==> config.mk <==
export PLATFORM = ihp-sg13g2
export DESIGN_NAME = droop_mgr_ml
export DESIGN_NICKNAME = d
export VERILOG_FILES = /design/src/rtl/droop_mgr_ml.sv
export SDC_FILE = /design/constraint.sdc
export NUM_CORES = 1
export LEC_CHECK = 0
export BUFFER_PORTS_ARGS = -buffer_cell sg13g2_buf_2
export CAP_MARGIN = 10
export CELL_PAD_IN_SITES_DETAIL_PLACEMENT = 0
export CELL_PAD_IN_SITES_GLOBAL_PLACEMENT = 2
export CORE_UTILIZATION = 37
export CTS_CLUSTER_SIZE = 5
export DETAILED_ROUTE_END_ITERATION = 10
export GPL_TIMING_DRIVEN = 1
export HOLD_SLACK_MARGIN = 0.12
export MAX_ROUTING_LAYER = Metal4
export PLACE_DENSITY = 0.86
export SYNTH_ARGS = -nofsm -noshare
export SYNTH_HDL_FRONTEND = slang
export SYNTH_SLANG_ARGS = --single-unit
==> constraint.sdc <==
create_clock -name refclk -period 3.01 [get_ports refclk]
set_input_delay 0 -clock refclk [delete_from_list [all_inputs] [get_ports refclk]]
set_output_delay 0 -clock refclk [all_outputs]
set_load 0.03 [all_outputs]
==> src/rtl/droop_mgr_ml.sv <==
// Multi-level supply-droop brake/recovery manager: severity-sized fine-code kick
// plus a held divider offset that is stepped back down after the droop clears.
module droop_mgr_ml #(
    parameter int N_LVL        = 4,
    parameter int F_W          = 40,
    parameter int N_W          = 8,
    parameter int CNT_W        = 16,
    parameter int F_PER_LVL    = 1000000,
    parameter int N_PER_LVL    = 3,
    parameter int DIV_STEP     = 1,
    parameter int HOLD_CYCLES  = 32,
    parameter int BRAKE_CYCLES = 500
) (
    input  logic                         refclk,
    input  logic                         reset,
    input  logic                         en,
    input  logic [N_LVL-1:0]             brake,
    output logic [1:0]                   brake_state,
    output logic [$clog2(N_LVL+1)-1:0]   brake_level,
    output logic [F_W-1:0]               delta_f,
    output logic [N_W-1:0]               delta_n,
    output logic [CNT_W-1:0]             events
);

    localparam int LVL_W = $clog2(N_LVL + 1);
    localparam int CD_W  = (BRAKE_CYCLES > 0) ? $clog2(BRAKE_CYCLES + 1) : 1;
    localparam int HD_W  = (HOLD_CYCLES > 0) ? $clog2(HOLD_CYCLES + 1) : 1;

    generate
        if (65'(N_LVL) * 65'(N_PER_LVL) >= (65'd1 << N_W)) begin : g_bad_n
            $fatal(1, "droop_mgr_ml: N_LVL*N_PER_LVL does not fit in N_W bits");
        end
        if (65'(N_LVL) * 65'(F_PER_LVL) >= (65'd1 << F_W)) begin : g_bad_f
            $fatal(1, "droop_mgr_ml: N_LVL*F_PER_LVL does not fit in F_W bits");
        end
        if (DIV_STEP < 1) begin : g_bad_step
            $fatal(1, "droop_mgr_ml: DIV_STEP must be at least 1");
        end
    endgenerate

    typedef enum logic [1:0] {
        ST_OFF   = 2'd0,
        ST_BRAKE = 2'd1,
        ST_REC   = 2'd2
    } state_t;

    state_t             state_q, state_d;
    logic [LVL_W-1:0]   lvl_q, lvl_d;
    logic [N_W-1:0]     ndelta_q, ndelta_d;
    logic [CD_W-1:0]    cd_q, cd_d;
    logic [HD_W-1:0]    hold_q, hold_d;
    logic [CNT_W-1:0]   events_q, events_d;

    logic [LVL_W-1:0]   sev;
    logic [LVL_W-1:0]   lvl_eff;
    logic [N_W-1:0]     sev_n;
    logic               final_step;

    function automatic logic [CNT_W-1:0] sat_inc(input logic [CNT_W-1:0] v);
        return (&v) ? v : v + CNT_W'(1);
    endfunction

    function automatic logic [N_W-1:0] max_n(input logic [N_W-1:0] a, input logic [N_W-1:0] b);
        return (a > b) ? a : b;
    endfunction

    // Highest asserted detector wins; lower bits are irrelevant once a higher one is set.
    always_comb begin
        sev = '0;
        if (en) begin
            for (int i = 0; i < N_LVL; i++) begin
                if (brake[i]) sev = LVL_W'(i + 1);
            end
        end
    end

    assign sev_n      = N_W'(sev) * N_W'(N_PER_LVL);
    assign final_step = (state_q == ST_REC) && (hold_q == '0) && (int'(ndelta_q) <= DIV_STEP);
    // On the edge that would drop to OFF the level is treated as already released.
    assign lvl_eff    = final_step ? '0 : lvl_q;

    always_comb begin
        state_d  = state_q;
        lvl_d    = lvl_q;
        ndelta_d = ndelta_q;
        cd_d     = cd_q;
        hold_d   = hold_q;
        events_d = events_q;
        unique case (state_q)
            ST_OFF: begin
                if (sev != '0) begin
                    state_d  = ST_BRAKE;
                    lvl_d    = sev;
                    ndelta_d = sev_n;
                    cd_d     = CD_W'(BRAKE_CYCLES);
                    events_d = sat_inc(events_q);
                end
            end
            ST_BRAKE: begin
                if (sev != '0) begin
                    cd_d = CD_W'(BRAKE_CYCLES);
                    if (sev > lvl_q) begin
                        lvl_d    = sev;
                        ndelta_d = max_n(ndelta_q, sev_n);
                    end
                end else if (cd_q != '0) begin
                    cd_d = cd_q - CD_W'(1);
                end else begin
                    state_d = ST_REC;
                    hold_d  = HD_W'(HOLD_CYCLES);
                end
            end
            ST_REC: begin
                if (sev != '0) begin
                    state_d = ST_BRAKE;
                    cd_d    = CD_W'(BRAKE_CYCLES);
                    if (final_step) begin
                        lvl_d    = sev;
                        ndelta_d = sev_n;
                    end else begin
                        lvl_d    = (sev > lvl_q) ? sev : lvl_q;
                        ndelta_d = max_n(ndelta_q, sev_n);
                    end
                end else if (hold_q != '0) begin
                    hold_d = hold_q - HD_W'(1);
                end else if (!final_step) begin
                    ndelta_d = ndelta_q - N_W'(DIV_STEP);
                    hold_d   = HD_W'(HOLD_CYCLES);
                end else begin
                    ndelta_d = '0;
                    lvl_d    = '0;
                    state_d  = ST_OFF;
                end
            end
            default: state_d = ST_OFF;
        endcase
    end

    always_ff @(posedge refclk or posedge reset) begin
        if (reset) begin
            state_q  <= ST_OFF;
            lvl_q    <= '0;
            ndelta_q <= '0;
            cd_q     <= '0;
            hold_q   <= '0;
            events_q <= '0;
        end else begin
            state_q  <= state_d;
            lvl_q    <= lvl_d;
            ndelta_q <= ndelta_d;
            cd_q     <= cd_d;
            hold_q   <= hold_d;
            events_q <= events_d;
        end
    end

    assign brake_state = state_q;
    assign brake_level = lvl_q;
    assign delta_n     = max_n(ndelta_q, sev_n);
    assign delta_f     = (sev > lvl_eff) ? F_W'(sev - lvl_eff) * F_W'(F_PER_LVL) : '0;
    assign events      = events_q;

endmodule

==> reports/metrics.cfg, run 1 <==
[outcome]
outcome=completed

[route]
routed_wl_mm=11.6
wl_metal3_mm=5.20
drc_errors=0
num_vias=2858
ant_nets=0
drtIter0Drc=133
metal2_length_mm=6.16
routedWlPerCell_um=24.7
metal4_length_um=196
dr.pass1.iters=4
avgViaCountPerCell=6.12

[cts]
post_cts_resized=0
clock_latency_ns=0.23
clockBufferDepth=2
cts_buffers=9
cts_root_buffer=buf_4
numClockSinks=44
cts_tree=built
postCtsHoldBufs=2
htreeDepth=3
postCtsSetupRepairBufs=0
clk_pin_slew_ns=0.05

[sta]
setup_viol=0
hold_violations=0
relSlewSlack=0.852
post-route-min-period_ns=1.77
worst_pin_slew_ns=0.372
rsz0062_at_grt=false
period_share=0.589
tns_ns=0
fin_worst_skew_ns=0.0116
drv_fanout=0
timing.hold.ws_ns=0.149
maxSlewViolCount=0
fmax_mhz=564

[power]
intPower_mw=1.10
p_leak_nw=559
power_mw=1.49
switching_share=0.264
p_per_area_nw_per_um2=242
p_seq_frac=0.625
max-vdd-ir-drop_mv=3.35
p_clk_frac=0.165
p_switching_mw=0.394
comb_power_share=0.210

[setup_path]
crit_fanout=6
r2r_start=ndelta_q[6]
rr_endpoint=ndelta_q[0]
critical_path_class=in2out
crit_path_end_kind=primary output
start_kind=input port
crit_end=delta_f[17]
timing.critical_path.required_ns=3.01
r2r_slack_ns=1.43
crit_arrival_ns=1.77
cp-startpoint=brake[2]
r2r_cells=8

[yosys]
netlist-cell-type-count=39
yosysSeqAreaShare=0.385
synth_area_sq_um=5600
synth-seq-cells=44
yosys_warnings=1
syn_avg_cell_area_sq_um=13.8
synth-main-ff-cell=dfrbpq_1
syn_inst=407

[grt]
grt_pass1_wl_mm=18.3
grt_max_degree=9
grt_pass1_vias=2927
overflow=0
antenna_found_initial=0
grt.total_usage=0.0875

[layout]
n_antenna_cell=0
nNetsFinal=472
syn2layout_area_growth_pct=9.62
final_common_cell=o21ai_1
layout_common_cells=o21ai_1 (50), buf_2 (49), dfrbpq_1 (44)
drive_gt1_frac=0.161

[die]
die_area_sq_um=25000
io_pins=76
core_sq_um=14800
tap-cell-count=0
die_x_um=158
start_util=0.378
die_h_um=158
std_cell_rows=32

[placed_design]
io_buffers=49
hpwlAfterDp_mm=9.22
routabilityCongestion=0.633

[min_path]
min_path_type=in2reg
worstHoldStart=en

[flow_run]
drv_cap=0

==> cells by family (layout without fill, tap and decap cells) <==
kind of cell,after synthesis,count (layout),synth area share
AND/OR/NAND/NOR,153,153,0.257
AO/OA/AOI/OAI,112,112,0.200
buffers and inverters,77,112,0.102
flip-flops,44,44,0.385
XOR/XNOR,16,16,0.0415
multiplexers,4,4,0.0133
other,1,26,0.00130
==> sequential cells by signal, summed over array words and instances (netlist names) <==
signal / count
brake_state: 2
brake_level: 3
hold_q: 6
events: 16
cd_q: 9
ndelta_q: 8
==> area by class of cell <==
type | instances | area [sq um]
inverters | 28 | 154
repair buffers | 71 | 622
multi-input cells | 285 | 2870
clock buffers | 9 | 131
fillers | 970 | 8660
flip-flops and latches | 44 | 2160
tie cells | 26 | 189
clock inverters | 4 | 21.8
==> cells in the mapped netlist, types with 2 or more instances <==
cell / number / area [sq um]
inv_1: 27 / 147
nor3_2: 4 / 65.3
xnor2_1: 11 / 160
and2_1: 6 / 54.4
a21o_1: 16 / 203
o21ai_1: 50 / 454
a21oi_2: 3 / 43.5
nor2_1: 27 / 196
or4_1: 3 / 43.5
nand3_1: 13 / 118
buf_1: 38 / 276
dfrbpq_1: 44 / 2160
buf_4: 5 / 72.6
buf_2: 5 / 45.4
nand2b_1: 13 / 118
and4_1: 2 / 29.0
nor4_1: 4 / 43.5
a221oi_1: 4 / 58.1
nand2_1: 28 / 203
and3_1: 4 / 50.8
xor2_1: 5 / 72.6
mux2_1: 3 / 54.4
or2_1: 3 / 27.2
a21oi_1: 33 / 299
nor3_1: 13 / 118
a22oi_1: 6 / 65.1
nand2b_2: 2 / 29.0
nor2b_1: 10 / 90.7
nor4_2: 2 / 43.5
nand4_1: 14 / 152
==> critical path, cell delays in order <==
cell and delay [ns]:
dlygate4sd3_1 0.34, buf_2 0.11, buf_1 0.14, inv_1 0.09, a21oi_1 0.31, xnor2_1 0.27, a221oi_1 0.20, xnor2_1 0.14
nor2_1 0.05, buf_2 0.12
==> routing by layer <==
| metal | GRT usage | part of all wire | vias to the layer above |
|---|---|---|---|
| Metal4 | 0 | 0.017 | 0 |
| Metal3 | 0.100 | 0.45 | 32 |
| Metal1 | - | - | 1499 |
| Metal5 | - | 0 | - |
| Metal2 | 0.159 | 0.53 | 1327 |
==> per-stage QoR <==
stage	setup slack, ns	instance area (sq um)	std cells	utilization
after floorplan	1.40	5780	432	-
after global placement	1.50	5960	452	0.402
after detailed placement	1.45	5960	452	0.402
after CTS	1.18	6140	467	0.415
after global routing	1.04	6140	467	0.415
final	1.24	6140	467	0.415
==> worst min-delay path by stage <==
stage | end | cells after the start
2_1_floorplan | events[12] | 0
4_1_cts | brake_level[1] | 4
6_report | brake_level[0] | 4
5_1_grt | brake_level[0] | 4
3_5_place_dp | events[12] | 1
3_3_place_gp | events[12] | 1
==> power groups by stage <==
stage                     clock, mW  combinational (mW)  sequential, mW
after detailed placement          0               0.311           0.939
final                         0.246               0.313           0.931
after floorplan                   0               0.238           0.933
after global placement            0               0.310           0.938
after CTS                     0.256               0.313           0.930
after global routing          0.279               0.345           0.938
Power figures use the tool's default switching activity.
==> inputs of run 2 (changes only) <==
--- a/config.mk
+++ b/config.mk
@@ -5,17 +5,18 @@
 export SDC_FILE = /design/constraint.sdc
 export NUM_CORES = 1
 export LEC_CHECK = 0
+export ABC_AREA = 1
 export BUFFER_PORTS_ARGS = -buffer_cell sg13g2_buf_2
 export CAP_MARGIN = 10
 export CELL_PAD_IN_SITES_DETAIL_PLACEMENT = 0
 export CELL_PAD_IN_SITES_GLOBAL_PLACEMENT = 2
-export CORE_UTILIZATION = 37
+export CORE_UTILIZATION = 29
 export CTS_CLUSTER_SIZE = 5
 export DETAILED_ROUTE_END_ITERATION = 10
 export GPL_TIMING_DRIVEN = 1
 export HOLD_SLACK_MARGIN = 0.12
 export MAX_ROUTING_LAYER = Metal4
-export PLACE_DENSITY = 0.86
+export PLACE_DENSITY = 0.76
 export SYNTH_ARGS = -nofsm -noshare
 export SYNTH_HDL_FRONTEND = slang
 export SYNTH_SLANG_ARGS = --single-unit
==> constraint.sdc (replaced) <==
create_clock -name refclk -period 1.6 [get_ports refclk]
set_input_delay 0 -clock refclk [delete_from_list [all_inputs] [get_ports refclk]]
set_output_delay 0 -clock refclk [all_outputs]
set_load 0.03 [all_outputs]
==> reports/metrics.cfg, run 2 <==
[outcome]
outcome=finished, violations left  ; was completed
violations=setup timing

[grt]
antenna_found_initial=0  ; unchanged
grt_pass1_vias=2845  ; was 2927
grt_pass1_wl_mm=16.7  ; was 18.3 mm
grt.total_usage=0.0690  ; was 0.0875
overflow=0  ; unchanged
grt_max_degree=9  ; unchanged

[sta]
fmax_mhz=624
relSlewSlack=0.894  ; was 0.852
post-route-min-period_ns=1.60
setup_slack_ns=-0.00357  ; was 1.24 ns
period_share=1.00
fin_worst_skew_ns=0.00990  ; was 0.0116 ns
worst_pin_slew_ns=0.265  ; was 0.372 ns
hold_violations=0  ; unchanged
timing.hold.ws_ns=0.188  ; was 0.149 ns
maxSlewViolCount=0  ; unchanged
drv_fanout=0  ; unchanged
rsz0062_at_grt=true  ; was false
setup_viol=1  ; was 0

[yosys]
yosysTopAreaCellShare=0.410  ; was 0.385
syn_inst=426  ; was 407
syn_avg_cell_area_sq_um=12.3  ; was 13.8 sq um
yosysMostFrequentCell=nand2_1  ; was o21ai_1
synth_area_leaders=dfrbpq_1 (41%), nand2_1 (14%), nor2_1 (6.4%)  ; was dfrbpq_1 (38%), o21ai_1 (8.1%), a21oi_1 (5.3%)
synth-main-ff-cell=dfrbpq_1  ; unchanged
yosysSeqAreaShare=0.410  ; was 0.385
synth_area_sq_um=5250  ; was 5600 sq um
synth_top_area_cell=dfrbpq_1  ; unchanged
synth-seq-cells=44  ; unchanged
netlist-cell-type-count=24  ; was 39
netlist_top_cells_count=nand2_1 (103), inv_1 (57), nor2_1 (46)  ; was o21ai_1 (50), dfrbpq_1 (44), buf_1 (38)
yosys_warnings=1  ; unchanged

[layout]
layout_common_cells=nand2_1 (77), buf_1 (77), inv_1 (57)  ; was o21ai_1 (50), buf_2 (49), dfrbpq_1 (44)
final_cells=562  ; was 467
nNetsFinal=564  ; was 472
syn2layout_area_growth_pct=31.4  ; was 9.62%
nFillCells=1205  ; was 970
largest_reg_flops=16  ; unchanged
final_core_util=0.390  ; was 0.415
n_antenna_cell=0  ; unchanged
drive_gt1_frac=0.230  ; was 0.161

[power]
power_mw=5.16  ; was 1.49 mW
p_per_area_nw_per_um2=747  ; was 242 nW/um^2
p_leak_nw=698  ; was 559 nW
max-vdd-ir-drop_mv=25.3  ; was 3.35 mV

[route]
drtIter0Drc=89  ; was 133
routed_wl_mm=10.9  ; was 11.6 mm
dr.pass1.iters=4  ; unchanged
routedWlPerCell_um=19.4  ; was 24.7 um
ant_nets=0  ; unchanged
avgViaCountPerCell=5.07  ; was 6.12
drc_errors=0  ; unchanged
num_vias=2847  ; was 2858

[setup_path]
crit_arrival_ns=1.60  ; was 1.77 ns
crit_end=delta_f[21]  ; was delta_f[17]
r2r_slack_ns=0.02  ; was 1.43 ns
cp-startpoint=ndelta_q[5]  ; was brake[2]
crit_chain=nor2_2, nand3_1, nor3_2, nand2_2, buf_8, nand2_2, xnor2_1, buf_1, or2_1, nand2_2, inv_4, nor2_2, nand2_2, nand2b_1, buf_8  ; was dlygate4sd3_1, buf_2, buf_1, inv_1, a21oi_1, xnor2_1, a221oi_1, xnor2_1, nor2_1, buf_2
crit_path_max_incr_delay_ns=0.20  ; was 0.34 ns
critical_path_class=reg2out  ; was in2out
cp_common_cell=nand2_2
r2r_start=events[3]  ; was ndelta_q[6]
start_kind=register  ; was input port
crit_fanout=6  ; unchanged
crit_path_end_kind=primary output  ; unchanged
rr_endpoint=events[4]  ; was ndelta_q[0]
cp_num_buf_inv=4  ; was 5
timing.critical_path.required_ns=1.60  ; was 3.01 ns
r2r_cells=12  ; was 8
crit_family=simple AND/OR/NAND/NOR gates  ; was buffers and inverters
crit_slowest_cell=dfrbpq_2  ; was dlygate4sd3_1
cp.depth=15  ; was 10

[flow_run]
drv_cap=0  ; unchanged

[placed_design]
preCtsSetupSlack_ns=-0.0276  ; was 1.45 ns
io_buffers=49  ; unchanged
hpwlAfterDp_mm=8.32  ; was 9.22 mm
routabilityCongestion=0.609  ; was 0.633
post-place-cells=512  ; was 452

[cts]
numClockSinks=44  ; unchanged
clockBufferDepth=2  ; unchanged
clock_latency_ns=0.23  ; about the same
cts_tree=built  ; unchanged
htreeDepth=3  ; unchanged
cts_root_buffer=buf_4  ; unchanged
clk_pin_slew_ns=0.05  ; about the same
cts_buffers=9  ; unchanged

[die]
core_sq_um=17700  ; was 14800 sq um
tap-cell-count=0  ; unchanged
start_util=0.297  ; was 0.378
die_h_um=170  ; was 158 um
io_pins=76  ; unchanged
die_area_sq_um=28800  ; was 25000 sq um
die_x_um=170  ; was 158 um
std_cell_rows=35  ; was 32

[min_path]
min_path_type=in2reg  ; unchanged

-- run 2: cell types whose count changed after synthesis, moves of 5 or more --
cell / delta
nand2_1: +75
inv_1: +30
nor2_1: +19
o21ai_1: -18
nand3_1: +15
a21o_1: -13
nand4_1: -13
a21oi_1: -11
nor2b_1: -9
nor3_1: -8
buf_2: -5
-- run 2: per-layer routing --
layer	vias to the layer above	part of all wire	global-route usage	routed length [um]
Metal1	1590	-	-	-
Metal2	1243	0.57	0.128	6170
Metal3	14	0.43	0.0767	4670
Metal4	0	0.0040	0	43
Metal5	-	0	-	0
-- run 2: cell families (layout without fill, tap and decap cells) --
group	Yosys count	count (layout)	share of synthesized area
AO/OA/AOI/OAI	63	63	0.113
XOR/XNOR	17	17	0.0470
buffers and inverters	97	208	0.120
flip-flops	44	44	0.410
other	1	26	0.00138
AND/OR/NAND/NOR	204	204	0.308
-- run 2: worst min-delay path by stage --
stage	from	endpoint	slack, ns	depth (start not counted)
after global placement	ndelta_q[6]	delta_n[6]	0.27	1
final	en	ndelta_q[0]	0.19	7
after detailed placement	ndelta_q[6]	delta_n[6]	0.27	1
after CTS	en	brake_level[1]	0.14	5
after floorplan	en	brake_level[2]	0.17	2
after global routing	en	ndelta_q[0]	0.20	7
-- run 2: power breakdown --
part           switching [mW]  internal [mW]  total [mW]
Combinational            1.53           1.13        2.67
Sequential              0.120           1.86        1.98
Clock                   0.269          0.236       0.506
-- run 2: final cells by class --
type	count	area [sq um]	share of cell area
sequential	44	2170	0.314
tie	26	189	0.0273
inverter	57	325	0.0470
clock inverter	4	21.8	0.00315
multi-input combinational	284	2630	0.381
clock buffer	12	152	0.0221
timing repair buffer	135	1420	0.205
-- run 2: what timing repair did --
item	in CTS	in global routing
endpoints found under the setup margin	19	39
hold buffers	3	0
pin swaps	7	21
endpoints found under the hold margin	6	0
gates resized for setup	23	62
setup buffers	11	21
-- run 2: stage by stage --
stage                TNS, ns  instance area, sq um
global placement           0                  5950
floorplan             -0.276                  5450
finish              -0.00357                  6910
global route           -2.91                  6910
detailed placement    -0.143                  5950
CTS                  -0.0773                  6380
-- run 2: tightest hold or removal path, stage by stage --
cell      delay (ns)
buf_2           0.07
nand2b_1        0.05
a21oi_1         0.06
nand2_1         0.05
o21ai_1         0.04
nor2_1          0.06
a21oi_1         0.06
